The PDK used here is ASAP7 with modified .lib files: the timing, capacitance and power values were changed, while the .lef, .gds and wire RC files are unchanged. All results below are for the modified .lib, and differ from what the original PDK gives.

--- src/rtl/cap_sense_scanner.sv ---
// Time-multiplexed capacitive pad scanner: discharge, charge and time each pad in turn,
// then publish a thresholded touch mask atomically at the end of every full sweep.
module cap_sense_scanner #(
  parameter int unsigned NUM_SENSORS      = 9,
  parameter int unsigned CNT_W            = 16,
  parameter int unsigned DISCHARGE_CYCLES = 256,
  parameter int unsigned TIMEOUT          = 4095
) (
  input  logic                   clock,
  input  logic                   reset,
  input  logic                   enable,
  input  logic [CNT_W-1:0]       threshold,
  input  logic [NUM_SENSORS-1:0] capacitive_sensors_in,
  output logic                   capacitive_sensors_out,
  output logic [NUM_SENSORS-1:0] touched,
  output logic                   touch_valid,
  output logic [CNT_W-1:0]       last_count,
  output logic [3:0]             last_index,
  output logic                   busy
);

  localparam logic [CNT_W-1:0] DisLast    = CNT_W'(DISCHARGE_CYCLES - 1);
  localparam logic [CNT_W-1:0] TimeoutVal = CNT_W'(TIMEOUT);
  localparam logic [3:0]       IdxLast    = 4'(NUM_SENSORS - 1);

  typedef enum logic [1:0] {StIdle, StDischarge, StCharge, StNext} state_e;

  state_e                 state_q, state_d;
  logic [NUM_SENSORS-1:0] sync1_q, sync2_q;
  logic [3:0]             idx_q, idx_d;
  logic [CNT_W-1:0]       cnt_q, cnt_d;
  logic [CNT_W-1:0]       thr_q, thr_d;
  logic [NUM_SENSORS-1:0] shadow_q, shadow_d;
  logic [NUM_SENSORS-1:0] merged;
  logic [CNT_W-1:0]       last_count_q, last_count_d;
  logic [3:0]             last_index_q, last_index_d;
  logic [NUM_SENSORS-1:0] touched_q, touched_d;
  logic                   touch_valid_q, touch_valid_d;

  always_ff @(posedge clock or posedge reset) begin
    if (reset) begin
      state_q       <= StIdle;
      sync1_q       <= '0;
      sync2_q       <= '0;
      idx_q         <= '0;
      cnt_q         <= '0;
      thr_q         <= '0;
      shadow_q      <= '0;
      last_count_q  <= '0;
      last_index_q  <= '0;
      touched_q     <= '0;
      touch_valid_q <= 1'b0;
    end else begin
      state_q       <= state_d;
      sync1_q       <= capacitive_sensors_in;
      sync2_q       <= sync1_q;
      idx_q         <= idx_d;
      cnt_q         <= cnt_d;
      thr_q         <= thr_d;
      shadow_q      <= shadow_d;
      last_count_q  <= last_count_d;
      last_index_q  <= last_index_d;
      touched_q     <= touched_d;
      touch_valid_q <= touch_valid_d;
    end
  end

  // One counter serves both the discharge hold and the charge-time measurement.
  always_comb begin
    state_d       = state_q;
    idx_d         = idx_q;
    cnt_d         = cnt_q;
    thr_d         = thr_q;
    shadow_d      = shadow_q;
    last_count_d  = last_count_q;
    last_index_d  = last_index_q;
    touched_d     = touched_q;
    touch_valid_d = 1'b0;
    merged        = shadow_q;
    merged[idx_q] = (last_count_q >= thr_q);
    unique case (state_q)
      StIdle: begin
        if (enable) begin
          thr_d    = threshold;
          idx_d    = '0;
          shadow_d = '0;
          cnt_d    = '0;
          state_d  = StDischarge;
        end
      end
      StDischarge: begin
        if (cnt_q == DisLast) begin
          cnt_d   = '0;
          state_d = StCharge;
        end else begin
          cnt_d = cnt_q + CNT_W'(1);
        end
      end
      StCharge: begin
        if (sync2_q[idx_q]) begin
          last_count_d = cnt_q;
          state_d      = StNext;
        end else if (cnt_q == TimeoutVal) begin
          last_count_d = TimeoutVal;
          state_d      = StNext;
        end else begin
          cnt_d = cnt_q + CNT_W'(1);
        end
      end
      StNext: begin
        last_index_d = idx_q;
        cnt_d        = '0;
        state_d      = enable ? StDischarge : StIdle;
        if (idx_q == IdxLast) begin
          touched_d     = merged;
          touch_valid_d = 1'b1;
          idx_d         = '0;
          shadow_d      = '0;
          thr_d         = threshold;
        end else begin
          shadow_d = merged;
          idx_d    = idx_q + 4'd1;
        end
      end
      default: state_d = StIdle;
    endcase
  end

  // Drive line decoded straight from state so a reset forces it low immediately.
  assign capacitive_sensors_out = (state_q == StCharge);
  assign busy                   = (state_q != StIdle);
  assign touched                = touched_q;
  assign touch_valid            = touch_valid_q;
  assign last_count             = last_count_q;
  assign last_index             = last_index_q;

endmodule
--- config.mk ---
export PLATFORM = asap7
export DESIGN_NAME = cap_sense_scanner
export DESIGN_NICKNAME = d
export VERILOG_FILES = /design/src/rtl/cap_sense_scanner.sv
export SDC_FILE = /design/constraint.sdc
export NUM_CORES = 1
export LEC_CHECK = 0
export ABC_AREA = 1
export BUFFER_PORTS_ARGS = -buffer_cell BUFx2_ASAP7_75t_R
export CAP_MARGIN = 20
export CORE_ASPECT_RATIO = 1.4
export CORE_MARGIN = 1
export CORE_UTILIZATION = 55
export CORNER = WC
export DETAILED_ROUTE_END_ITERATION = 6
export HOLD_SLACK_MARGIN = 6.0
export PLACE_DENSITY_LB_ADDON = 0.1
export SYNTH_ARGS = -nofsm -noshare
export SYNTH_HDL_FRONTEND = slang
export SYNTH_SLANG_ARGS = --single-unit
export WC_NLDM_LIB_FILES = /design/modified/asap7sc7p5t_AO_RVT_SS_nldm_211120.lib /design/modified/asap7sc7p5t_INVBUF_RVT_SS_nldm_220122.lib /design/modified/asap7sc7p5t_OA_RVT_SS_nldm_211120.lib /design/modified/asap7sc7p5t_SIMPLE_RVT_SS_nldm_211120.lib /design/modified/asap7sc7p5t_SEQ_RVT_SS_nldm_220123.lib
--- constraint.sdc ---
# times in ps, capacitances in fF
create_clock -name clock -period 430 [get_ports clock]
set_input_delay 86 -clock clock [delete_from_list [all_inputs] [get_ports clock]]
set_output_delay 86 -clock clock [all_outputs]
set_load 5 [all_outputs]
--- asap7_excerpts/config.mk ---
# Excerpt of asap7/config.mk
# The design's config.mk overrides what is set with ?=.
export DONT_USE_CELLS          = *x1p*_ASAP7* *xp*_ASAP7*
export DONT_USE_CELLS          += SDF* ICG*
export IO_PLACER_H             ?= M4
export IO_PLACER_V             ?= M5
export MIN_ROUTING_LAYER       ?= M2
export MIN_CLK_ROUTING_LAYER   ?= M4
export MAX_ROUTING_LAYER       ?= M7
--- asap7_excerpts/tech.lef ---
# Excerpt of asap7/lef/asap7_tech_1x_201209.lef
LAYER M2
  TYPE ROUTING ;
  DIRECTION HORIZONTAL ;
  WIDTH 0.018 ;
  PITCH 0.045 0.036 ;
END M2
LAYER M3
  TYPE ROUTING ;
  DIRECTION VERTICAL ;
  PITCH 0.036 ;
  WIDTH 0.018 ;
END M3
LAYER M4
  TYPE ROUTING ;
  DIRECTION HORIZONTAL ;
  PITCH 0.048 ;
  WIDTH 0.024 ;
END M4
LAYER M5
  TYPE ROUTING ;
  DIRECTION VERTICAL ;
  PITCH 0.048 ;
  WIDTH 0.024 ;
END M5
LAYER M6
  TYPE ROUTING ;
  DIRECTION HORIZONTAL ;
  PITCH 0.064 ;
  WIDTH 0.032 ;
END M6
LAYER M7
  TYPE ROUTING ;
  DIRECTION VERTICAL ;
  PITCH 0.064 ;
  WIDTH 0.032 ;
  TYPE ROUTING ;
  DIRECTION VERTICAL ;
END M7
# Excerpt of asap7/lef/asap7sc7p5t_28_R_1x_220121a.lef
SITE asap7sc7p5t
  CLASS CORE ;
  SIZE 0.054 BY 0.270 ;
END asap7sc7p5t
--- asap7_excerpts/setRC.tcl ---
# Excerpt of asap7/setRC.tcl
# kohm/um and fF/um, for estimates until the routed wires are extracted.
set_layer_rc -layer M2 -resistance 4.62311E-02 -capacitance 1.84542E-01
set_layer_rc -layer M3 -resistance 3.63251E-02 -capacitance 1.53955E-01
set_layer_rc -layer M4 -resistance 2.03083E-02 -capacitance 1.89434E-01
set_layer_rc -layer M5 -resistance 1.93005E-02 -capacitance 1.71593E-01
set_layer_rc -layer M6 -resistance 1.18619E-02 -capacitance 1.76146E-01
set_layer_rc -layer M7 -resistance 1.25311E-02 -capacitance 1.47030E-01
set_wire_rc -signal -resistance 3.23151E-02 -capacitance 1.73323E-01
set_wire_rc -clock -resistance 5.13971E-02 -capacitance 1.44549E-01
--- asap7_excerpts/modified/cells.lib ---
/* modified .lib (not the original values) */
/* Excerpt of the modified library that the flow read. It holds, for a selection of cell families,
   the type with the most total area after synthesis. It also covers part of the worst setup path
   after layout. Delay tables are given for some arcs of that path, cut to the rows and columns near
   its slews and loads. Of an arc's conditions, only those that set its delay on the path are kept.
   The other tables are samples, cut to their first index points. All files have the units and
   conditions of the first. Everything else is left out. */
/* /design/modified/asap7sc7p5t_AO_RVT_SS_nldm_211120.lib (modified) */
library (asap7sc7p5t_AO_RVT_SS_nldm_211120) {
  delay_model : table_lookup;
  capacitive_load_unit (1,ff);
  leakage_power_unit : "1pW";
  time_unit : "1ps";
  voltage_unit : "1V";
  nom_voltage : 0.63;
  lu_table_template (delay_template_7x7_x1) {
    variable_1 : input_net_transition;
    variable_2 : total_output_net_capacitance;
  }
  cell (AO21x1_ASAP7_75t_R) {
    area : 0.08748;
    leakage_power () {
      value : 2201.89;
    }
    pin (Y) {
      direction : output;
      function : "(A1 * A2) + (B)";
      timing () {
        related_pin : "A1";
        timing_sense : positive_unate;
        timing_type : combinational;
        cell_rise (delay_template_7x7_x1) {
          index_1 ("5, 10");
          index_2 ("0.72, 1.44");
          values ( \
            "13.737, 16.6602", \
            "14.44, 17.3649" \
          );
        }
      }
    }
    pin (A1) {
      direction : input;
      capacitance : 0.493926;
    }
    pin (A2) {
      direction : input;
      capacitance : 0.507122;
    }
    pin (B) {
      direction : input;
      capacitance : 0.507975;
    }
  }
}
/* /design/modified/asap7sc7p5t_INVBUF_RVT_SS_nldm_220122.lib (modified) */
library (asap7sc7p5t_INVBUF_RVT_SS_nldm_211120) {
  lu_table_template (delay_template_7x7_x1) {
    variable_1 : input_net_transition;
    variable_2 : total_output_net_capacitance;
  }
  cell (BUFx2_ASAP7_75t_R) {
    area : 0.0729;
    leakage_power () {
      value : 2734.55;
    }
    pin (Y) {
      direction : output;
      function : "A";
      timing () {
        related_pin : "A";
        timing_sense : positive_unate;
        timing_type : combinational;
        cell_rise (delay_template_7x7_x1) {
          index_1 ("5, 10, 20");
          index_2 ("1.44, 2.88");
          values ( \
            "14.8883, 18.1199", \
            "16.0456, 19.2916", \
            "18.2372, 21.4539" \
          );
        }
      }
    }
    pin (A) {
      direction : input;
      capacitance : 0.572345;
    }
  }
  cell (INVx1_ASAP7_75t_R) {
    area : 0.04374;
    leakage_power () {
      value : 905.162;
    }
    pin (Y) {
      direction : output;
      function : "!A";
      timing () {
        related_pin : "A";
        timing_sense : negative_unate;
        timing_type : combinational;
        cell_rise (delay_template_7x7_x1) {
          index_1 ("5, 10");
          index_2 ("0.72, 1.44");
          values ( \
            "6.85586, 10.0901", \
            "8.0768, 11.3333" \
          );
        }
      }
    }
    pin (A) {
      direction : input;
      capacitance : 0.596129;
    }
  }
}
/* /design/modified/asap7sc7p5t_OA_RVT_SS_nldm_211120.lib (modified) */
library (asap7sc7p5t_OA_RVT_SS_nldm_211120) {
  lu_table_template (delay_template_7x7_x1) {
    variable_1 : input_net_transition;
    variable_2 : total_output_net_capacitance;
  }
  power_lut_template (power_template_7x7_x1) {
    variable_1 : input_transition_time;
    variable_2 : total_output_net_capacitance;
  }
  cell (OAI21x1_ASAP7_75t_R) {
    area : 0.11664;
    leakage_power () {
      value : 2882.91;
    }
    pin (Y) {
      direction : output;
      function : "(!A1 * !A2) + (!B)";
      timing () {
        related_pin : "B";
        timing_sense : negative_unate;
        timing_type : combinational;
        when : "(!A1 * A2)";
        cell_rise (delay_template_7x7_x1) {
          index_1 ("10, 20");
          index_2 ("0.72, 1.44");
          values ( \
            "5.30111, 6.59548", \
            "6.95731, 8.53221" \
          );
        }
      }
      internal_power () {
        related_pin : "B";
        when : "(!A1 * A2)";
        rise_power (power_template_7x7_x1) {
          index_1 ("5, 10, 20");
          index_2 ("0.72, 1.44, 2.88");
          values ( \
            "0.278535, 0.28202, 0.285078", \
            "0.273584, 0.277062, 0.281992", \
            "0.266907, 0.271592, 0.274878" \
          );
        }
      }
    }
    pin (A1) {
      direction : input;
      capacitance : 0.832874;
    }
    pin (A2) {
      direction : input;
      capacitance : 0.708237;
    }
    pin (B) {
      direction : input;
      capacitance : 0.945724;
    }
  }
}
/* /design/modified/asap7sc7p5t_SIMPLE_RVT_SS_nldm_211120.lib (modified) */
library (asap7sc7p5t_SIMPLE_RVT_SS_nldm_211120) {
  lu_table_template (delay_template_7x7_x1) {
    variable_1 : input_net_transition;
    variable_2 : total_output_net_capacitance;
  }
  power_lut_template (power_template_7x7_x1) {
    variable_1 : input_transition_time;
    variable_2 : total_output_net_capacitance;
  }
  cell (AND2x2_ASAP7_75t_R) {
    area : 0.08748;
    leakage_power () {
      value : 3523.2;
    }
    pin (Y) {
      direction : output;
      function : "(A * B)";
    }
    pin (A) {
      direction : input;
      capacitance : 0.371422;
    }
    pin (B) {
      direction : input;
      capacitance : 0.407022;
    }
  }
  cell (AND3x1_ASAP7_75t_R) {
    area : 0.08748;
    pin (Y) {
      direction : output;
      function : "(A * B * C)";
      timing () {
        related_pin : "A";
        timing_sense : positive_unate;
        timing_type : combinational;
        cell_fall (delay_template_7x7_x1) {
          index_1 ("5, 10, 20");
          index_2 ("2.88, 5.76, 11.52, 23.04");
          values ( \
            "15.4756, 22.3594, 36.028, 63.307", \
            "16.322, 23.2142, 36.8842, 64.1596", \
            "18.0579, 24.9498, 38.6181, 65.8991" \
          );
        }
      }
    }
    pin (A) {
      direction : input;
      capacitance : 0.455394;
    }
    pin (B) {
      direction : input;
      capacitance : 0.42424;
    }
    pin (C) {
      direction : input;
      capacitance : 0.423585;
    }
  }
  cell (MAJx2_ASAP7_75t_R) {
    area : 0.13122;
    leakage_power () {
      value : 4251.23;
    }
    pin (Y) {
      direction : output;
      function : "(A * B) + (A * C) + (B * C)";
      timing () {
        related_pin : "A";
        timing_sense : positive_unate;
        timing_type : combinational;
        cell_rise (delay_template_7x7_x1) {
          index_1 ("5, 10, 20");
          index_2 ("1.44, 2.88, 5.76");
          values ( \
            "18.7089, 22.1837, 28.2011", \
            "19.6089, 23.074, 29.0987", \
            "21.4952, 24.9527, 30.9659" \
          );
        }
      }
    }
    pin (A) {
      direction : input;
      capacitance : 0.589233;
    }
    pin (B) {
      direction : input;
      capacitance : 1.109;
    }
    pin (C) {
      direction : input;
      capacitance : 0.935578;
    }
  }
  cell (NAND2x1_ASAP7_75t_R) {
    area : 0.08748;
    leakage_power () {
      value : 1162.69;
    }
    pin (Y) {
      direction : output;
      function : "(!A) + (!B)";
      timing () {
        related_pin : "B";
        timing_sense : negative_unate;
        timing_type : combinational;
        cell_fall (delay_template_7x7_x1) {
          index_1 ("80, 160, 320");
          index_2 ("0.72, 1.44");
          values ( \
            "11.0533, 14.4398", \
            "13.9027, 18.6356", \
            "16.9785, 23.431" \
          );
        }
      }
      internal_power () {
        related_pin : "B";
        rise_power (power_template_7x7_x1) {
          index_1 ("5, 10");
          index_2 ("0.72, 1.44, 2.88");
          values ( \
            "0.178059, 0.183629, 0.18768", \
            "0.170746, 0.17772, 0.18255" \
          );
        }
      }
    }
    pin (A) {
      direction : input;
      capacitance : 0.943397;
    }
    pin (B) {
      direction : input;
      capacitance : 0.942933;
    }
  }
  cell (NOR2x1_ASAP7_75t_R) {
    area : 0.08748;
    leakage_power () {
      value : 1244.33;
    }
    pin (Y) {
      direction : output;
      function : "(!A * !B)";
      timing () {
        related_pin : "A";
        timing_sense : negative_unate;
        timing_type : combinational;
        cell_rise (delay_template_7x7_x1) {
          index_1 ("5, 10");
          index_2 ("0.72, 1.44, 2.88");
          values ( \
            "8.22737, 10.9709, 16.3982", \
            "9.19031, 11.9542, 17.4038" \
          );
        }
      }
    }
    pin (A) {
      direction : input;
      capacitance : 0.714556;
    }
    pin (B) {
      direction : input;
      capacitance : 0.726297;
    }
  }
  cell (OR2x2_ASAP7_75t_R) {
    area : 0.08748;
    leakage_power () {
      value : 1518.64;
    }
    pin (Y) {
      direction : output;
      function : "(A) + (B)";
    }
    pin (A) {
      direction : input;
      capacitance : 0.406809;
    }
    pin (B) {
      direction : input;
      capacitance : 0.418666;
    }
  }
  cell (OR3x1_ASAP7_75t_R) {
    area : 0.08748;
    pin (Y) {
      direction : output;
      function : "(A) + (B) + (C)";
      timing () {
        related_pin : "A";
        timing_sense : positive_unate;
        timing_type : combinational;
        cell_fall (delay_template_7x7_x1) {
          index_1 ("40, 80");
          index_2 ("0.72, 1.44, 2.88");
          values ( \
            "43.4057, 48.2924, 56.3252", \
            "51.7867, 57.0854, 65.3" \
          );
        }
      }
    }
    pin (A) {
      direction : input;
      capacitance : 0.472294;
    }
    pin (B) {
      direction : input;
      capacitance : 0.439377;
    }
    pin (C) {
      direction : input;
      capacitance : 0.439825;
    }
  }
  cell (TIEHIx1_ASAP7_75t_R) {
    area : 0.04374;
    leakage_power () {
      value : 0.857675;
    }
    pin (H) {
      direction : output;
      function : "1";
    }
  }
  cell (XOR2x2_ASAP7_75t_R) {
    area : 0.16038;
    leakage_power () {
      value : 4542.31;
    }
    pin (Y) {
      direction : output;
      function : "(A * !B) + (!A * B)";
      timing () {
        related_pin : "A";
        timing_sense : positive_unate;
        timing_type : combinational;
        when : "!B";
        cell_rise (delay_template_7x7_x1) {
          index_1 ("5, 10, 20");
          index_2 ("1.44, 2.88");
          values ( \
            "26.8892, 31.8592", \
            "28.0748, 33.0342", \
            "30.1173, 35.0765" \
          );
        }
      }
    }
    pin (A) {
      direction : input;
      capacitance : 0.813365;
    }
    pin (B) {
      direction : input;
      capacitance : 0.86511;
    }
  }
}
/* /design/modified/asap7sc7p5t_SEQ_RVT_SS_nldm_220123.lib (modified) */
library (asap7sc7p5t_SEQ_RVT_SS_nldm_220123) {
  lu_table_template (delay_template_7x7) {
    variable_1 : input_net_transition;
    variable_2 : total_output_net_capacitance;
  }
  power_lut_template (passive_power_template_7x1) {
    variable_1 : input_transition_time;
  }
  cell (DFFASRHQNx1_ASAP7_75t_R) {
    area : 0.37908;
    leakage_power () {
      value : 5125.62;
    }
    pin (QN) {
      direction : output;
      function : "IQN";
      timing () {
        related_pin : "CLK";
        timing_sense : non_unate;
        timing_type : rising_edge;
        cell_fall (delay_template_7x7) {
          index_1 ("20, 40");
          index_2 ("2.88, 5.76, 11.52, 23.04");
          values ( \
            "88.6407, 105.282, 131.755, 178.862", \
            "94.2411, 110.871, 137.372, 184.464" \
          );
        }
      }
    }
    pin (CLK) {
      direction : input;
      capacitance : 0.403603;
      internal_power () {
        when : "(!D * !RESETN * !SETN * !QN)";
        rise_power (passive_power_template_7x1) {
          index_1 ("5, 10, 20");
          values ( \
            "0.263212, 0.261263, 0.258175" \
          );
        }
      }
    }
    pin (D) {
      direction : input;
      capacitance : 0.490864;
    }
    pin (RESETN) {
      direction : input;
      capacitance : 0.654743;
    }
    pin (SETN) {
      direction : input;
      capacitance : 0.954561;
    }
    ff (IQN,IQNN) {
      clear : "!SETN";
      clocked_on : "CLK";
      next_state : "!D";
      preset : "!RESETN";
    }
  }
}
Results with the modified .lib:
-- Cells and area after synthesis, for the excerpt's cell types
- cells by type (library cell ; number ; total area (µm²)):
    DFFASRHQNx1 ; 94 ; 35.634
    OAI21x1 ; 87 ; 10.148
    NAND2x1 ; 61 ; 5.336
    INVx1 ; 115 ; 5.030
    NOR2x1 ; 45 ; 3.937
    AO21x1 ; 26 ; 2.274
    AND2x2 ; 18 ; 1.575
    AND3x1 ; 9 ; 0.787
    OR2x2 ; 8 ; 0.700
    OR3x1 ; 7 ; 0.612
    BUFx2 ; 8 ; 0.583
    XOR2x2 ; 3 ; 0.481
    MAJx2 ; 1 ; 0.131
    TIEHIx1 ; 1 ; 0.044
    types not in the excerpt (15) ; 70 ; 9.419
    all cells ; 553 ; 76.691

-- Cell delays on the worst setup path of the routed design
Loads are pin plus wire capacitance. Wire resistance can move a delay away from a plain table lookup.
- path kind: reg2reg
- launch clock arrival: 56.3 ps
- arcs (library cell ; pins ; edges ; wire delay to the input (ps) ; input transition (ps) ; load (fF) ; cell delay (ps) ; output arrival (ps)):
    DFFASRHQNx1 ; CLK to QN ; rise to fall ; 0.0 ; 26.1 ; 6.47 ; 110.1 ; 166.4
    AND2x4 ; B to Y ; fall to fall ; 0.4 ; 77.6 ; 3.11 ; 24.4 ; 191.3
    AND3x1 ; A to Y ; fall to fall ; 0.2 ; 8.9 ; 7.17 ; 25.7 ; 217.2
    OR3x1 ; A to Y ; fall to fall ; 0.4 ; 40.2 ; 2.82 ; 55.9 ; 273.4
    NAND2x2 ; B to Y ; fall to rise ; 0.3 ; 36.6 ; 30.33 ; 52.7 ; 326.5
    NAND2x1 ; B to Y ; rise to fall ; 9.1 ; 123.6 ; 1.06 ; 14.5 ; 350.0
    OAI21x1 ; B to Y ; fall to rise ; 0.1 ; 17.9 ; 0.62 ; 6.4 ; 356.5
- arrival: 356.6 ps
- data required time: 463.0 ps
- setup slack: 106.4 ps

Results with the modified .lib:
==> reports/metrics.json <==
{
  "setup_total_negative_slack": {"value": 0, "unit": "ps"},
  "cts_tree": {"value": "done"},
  "drv_slew": {"value": 0},
  "route.final.wire_length": {"value": 1.35, "unit": "mm"},
  "antenna_cells_inserted": {"value": 0},
  "cts_root_buf": {"value": "BUFx4_ASAP7_75t_R"},
  "sw_frac_of_total": {"value": 0.264},
  "detailroute.via_count": {"value": 5038},
  "number_of_maximum_capacitance_constraint_violations": {"value": 0},
  "outcome": {"value": "completed"},
  "synth_area_per_inst": {"value": 0.139, "unit": "sq um"},
  "crit_path_max_fanout": {"value": 32},
  "yosysWarnings": {"value": 1},
  "layout.filler_cells": {"value": 770},
  "p_leak": {"value": 1.42, "unit": "uW"},
  "core.rowCount": {"value": 51},
  "floorplan.io_pins": {"value": 60},
  "wirelength_m2": {"value": 435, "unit": "microns"},
  "cts_sinks": {"value": 94},
  "synthToLayoutAreaGrowth": {"value": 16.7, "unit": "%"},
  "final_design_area_no_fill": {"value": 89.5, "unit": "sq um"},
  "worstSetupStartpointType": {"value": "flop"},
  "timing.hold.ws": {"value": 21.4, "unit": "ps"},
  "layout_commonest_cell": {"value": "INVx1_ASAP7_75t_R"},
  "resized_after_cts": {"value": 0},
  "synth-seq-area-share": {"value": 0.465},
  "nNetsFinal": {"value": 734},
  "layout_common_cells": {"value": "INVx1_ASAP7_75t_R (114), DFFASRHQNx1_ASAP7_75t_R (94), TIEHIx1_ASAP7_75t_R (94)"},
  "power-per-cell-area": {"value": 3510, "unit": "nW/um^2"},
  "switchingPower": {"value": 82.9, "unit": "uW"},
  "fin_crit_sh": {"value": 0.752},
  "cts.clk_slew.worst_paths": {"value": 27, "unit": "ps"},
  "async_reset_ff_frac": {"value": 1.00},
  "worstPathArrival": {"value": 357, "unit": "ps"},
  "wl_m4": {"value": 80, "unit": "microns"},
  "finalSetupViolCount": {"value": 0},
  "first_global_vias": {"value": 4889},
  "gp_routability_congestion": {"value": 0.506},
  "starting_density_of_the_core": {"value": 0.561},
  "drcViolationCount": {"value": 0},
  "p_total": {"value": 314, "unit": "uW"},
  "grt_remaining_overflow": {"value": 0},
  "insertion_delay": {"value": 57, "unit": "ps"},
  "fmax": {"value": 3090, "unit": "MHz"},
  "grt_start_max_net_pins": {"value": 53},
  "crit_type": {"value": "flop to flop"},
  "worst_clock_skew": {"value": 4.40, "unit": "ps"},
  "floorplan_die_area": {"value": 191, "unit": "sq um"},
  "tightestPinTransition": {"value": 168, "unit": "ps"},
  "cts_setup_buffers": {"value": 0},
  "worst_path_largest_cell_delay": {"value": 110, "unit": "ps"},
  "global_route.usage.total": {"value": 0.0887},
  "power.share.clock": {"value": 0.433},
  "grt_pass1_wl": {"value": 2.26, "unit": "mm"},
  "post-dp-hpwl": {"value": 1.04, "unit": "mm"},
  "worst_hold_path_type": {"value": "input pin to flop"},
  "power.share.combinational": {"value": 0.049},
  "crit_path_top_delay_cell": {"value": "DFFASRHQNx1_ASAP7_75t_R"},
  "ctsHtreeMaxLevel": {"value": 3},
  "postRouteAntennaNets": {"value": 0},
  "report.final.hold_viol_count": {"value": 0},
  "mapped_cells": {"value": 553},
  "cell_variety_after_synth": {"value": 29},
  "worst_ep_required_time": {"value": 463, "unit": "ps"},
  "port_buf_inserts": {"value": 59},
  "final_layout_size_suffix_gt1_frac": {"value": 0.173},
  "cp_num_buf_inv": {"value": 0},
  "num_cts_buffers": {"value": 9},
  "vdd_drop_max": {"value": 1.72, "unit": "mV"},
  "ys.flop_type": {"value": "DFFASRHQNx1_ASAP7_75t_R"},
  "fin_crit": {"value": 324, "unit": "ps"},
  "cpLargestDelayFamily": {"value": "simple AND/OR/NAND/NOR gates"},
  "die_w": {"value": 12.0, "unit": "microns"},
  "postPlaceCellArea": {"value": 87.0, "unit": "sq um"},
  "internal-power": {"value": 230, "unit": "uW"},
  "drt-pass1-iter-count": {"value": 2},
  "core_area": {"value": 137, "unit": "sq um"},
  "slew_headroom": {"value": 0.476},
  "critical_path.cell_chain": {"value": "AND2x4 -> AND3x1 -> OR3x1 -> NAND2x2 -> NAND2x1 -> OAI21x1"},
  "hold_buffers": {"value": 0},
  "rsz0062_at_grt": {"value": "no"},
  "mappedNetlistArea": {"value": 76.7, "unit": "sq um"},
  "drt_iter0_markers": {"value": 103},
  "routed_via_density": {"value": 6.20},
  "crit_path_end_kind": {"value": "flop"},
  "ys_ff_latch": {"value": 94},
  "routed-wl-m3": {"value": 785, "unit": "microns"},
  "fraction_of_the_core_area_covered_by_cells_at_the_end_of_the_flow": {"value": 0.654},
  "seq_power_share": {"value": 0.518},
  "clock_tree.buffer_depth": {"value": 2},
  "die_h": {"value": 16.0, "unit": "microns"},
  "detail_route.wl_per_cell": {"value": 1.66, "unit": "microns"}
}
## registers in the layout, summed over array words and instances, names as in the netlist, 2 cells and up
signal,cells
cnt_q,16
last_count,16
thr_q,16
sync1_q,9
sync2_q,9
touched,9
shadow_q,8
idx_q,4
last_index,4
state_q,2
## worst paths after layout
path	endpoint	slack (ps)	from	cells past startpoint
worst max-delay path	thr_q[6]$_DFFE_PP0P_	106	idx_q[1]$_DFFE_PP0P_	6
worst min-delay path	sync1_q[2]$_DFF_PP0_	21	capacitive_sensors_in[2]	1
worst max register to register	thr_q[6]$_DFFE_PP0P_	106	idx_q[1]$_DFFE_PP0P_	6
worst min register to register	sync2_q[4]$_DFF_PP0_	50	sync1_q[4]$_DFF_PP0_	1
max in group asynchronous	thr_q[11]$_DFFE_PP0P_	266	reset	3
min in group asynchronous	cnt_q[6]$_DFFE_PP0P_	56	reset	2
## power by group through the flow
stage	clock (uW)	combinational, uW	sequential (uW)
floorplan	0	10.3	167
global placement	0	15.1	167
detailed placement	0	15.2	167
CTS	137	15.2	163
global route	143	16.7	163
finish	136	15.4	163
## logic make-up after synthesis
group                    after synthesis  synth area share
adder cells (fa/ha/maj)                1           0.00171
buffers and inverters                132            0.0857
other                                  1          0.000570
flip-flops                            94             0.465
XOR/XNOR                               4           0.00837
AND/OR/NAND/NOR                      169             0.210
AO/OA/AOI/OAI                        152             0.229
## synth_stat cells, types with 2 or more instances
library cell	instances	share of area
XOR2x2_ASAP7_75t_R	3	0.0063
NAND3x1_ASAP7_75t_R	12	0.025
BUFx2_ASAP7_75t_R	8	0.0076
NAND2x2_ASAP7_75t_R	2	0.0038
AND2x2_ASAP7_75t_R	18	0.021
AND3x1_ASAP7_75t_R	9	0.010
NOR3x1_ASAP7_75t_R	2	0.0042
AOI22x1_ASAP7_75t_R	13	0.025
BUFx3_ASAP7_75t_R	5	0.0057
OAI21x1_ASAP7_75t_R	87	0.13
AOI21x1_ASAP7_75t_R	10	0.015
OA21x2_ASAP7_75t_R	5	0.0067
OR2x2_ASAP7_75t_R	8	0.0091
NAND2x1_ASAP7_75t_R	61	0.070
OR3x1_ASAP7_75t_R	7	0.0080
OAI22x1_ASAP7_75t_R	10	0.019
NOR2x1_ASAP7_75t_R	45	0.051
BUFx6f_ASAP7_75t_R	2	0.0038
AND4x1_ASAP7_75t_R	3	0.0040
AO21x1_ASAP7_75t_R	26	0.030
INVx1_ASAP7_75t_R	115	0.066
BUFx4f_ASAP7_75t_R	2	0.0030
DFFASRHQNx1_ASAP7_75t_R	94	0.46
## final cells by class
cell class / instances / area (sq um) / area share
multi-input cells: 326 / 34.4 / 0.385
well taps: 102 / 2.97 / 0.0332
clock buffers: 12 / 1.71 / 0.0191
repair buffers: 66 / 5.02 / 0.0560
inverters: 115 / 5.06 / 0.0565
clock inverters: 4 / 0.583 / 0.00651
flip-flops and latches: 94 / 35.6 / 0.398
tie cells: 94 / 4.11 / 0.0459
## stage by stage
step                std cells  setup slack [ps]
global route              813              94.7
floorplan                 646              73.1
global placement          796               102
detailed placement        796              99.0
CTS                       812              94.0
finish                    813               106
## layer usage
layer	track usage	vias to the layer above	part of all wire
M7	0	-	0
M6	0	0	0
M5	0.0306	0	0.038
M4	0.0178	50	0.059
M3	0.210	198	0.58
M2	0.168	2836	0.32
M1	-	1954	-
No activity file was read; power rests on OpenSTA's default activity.
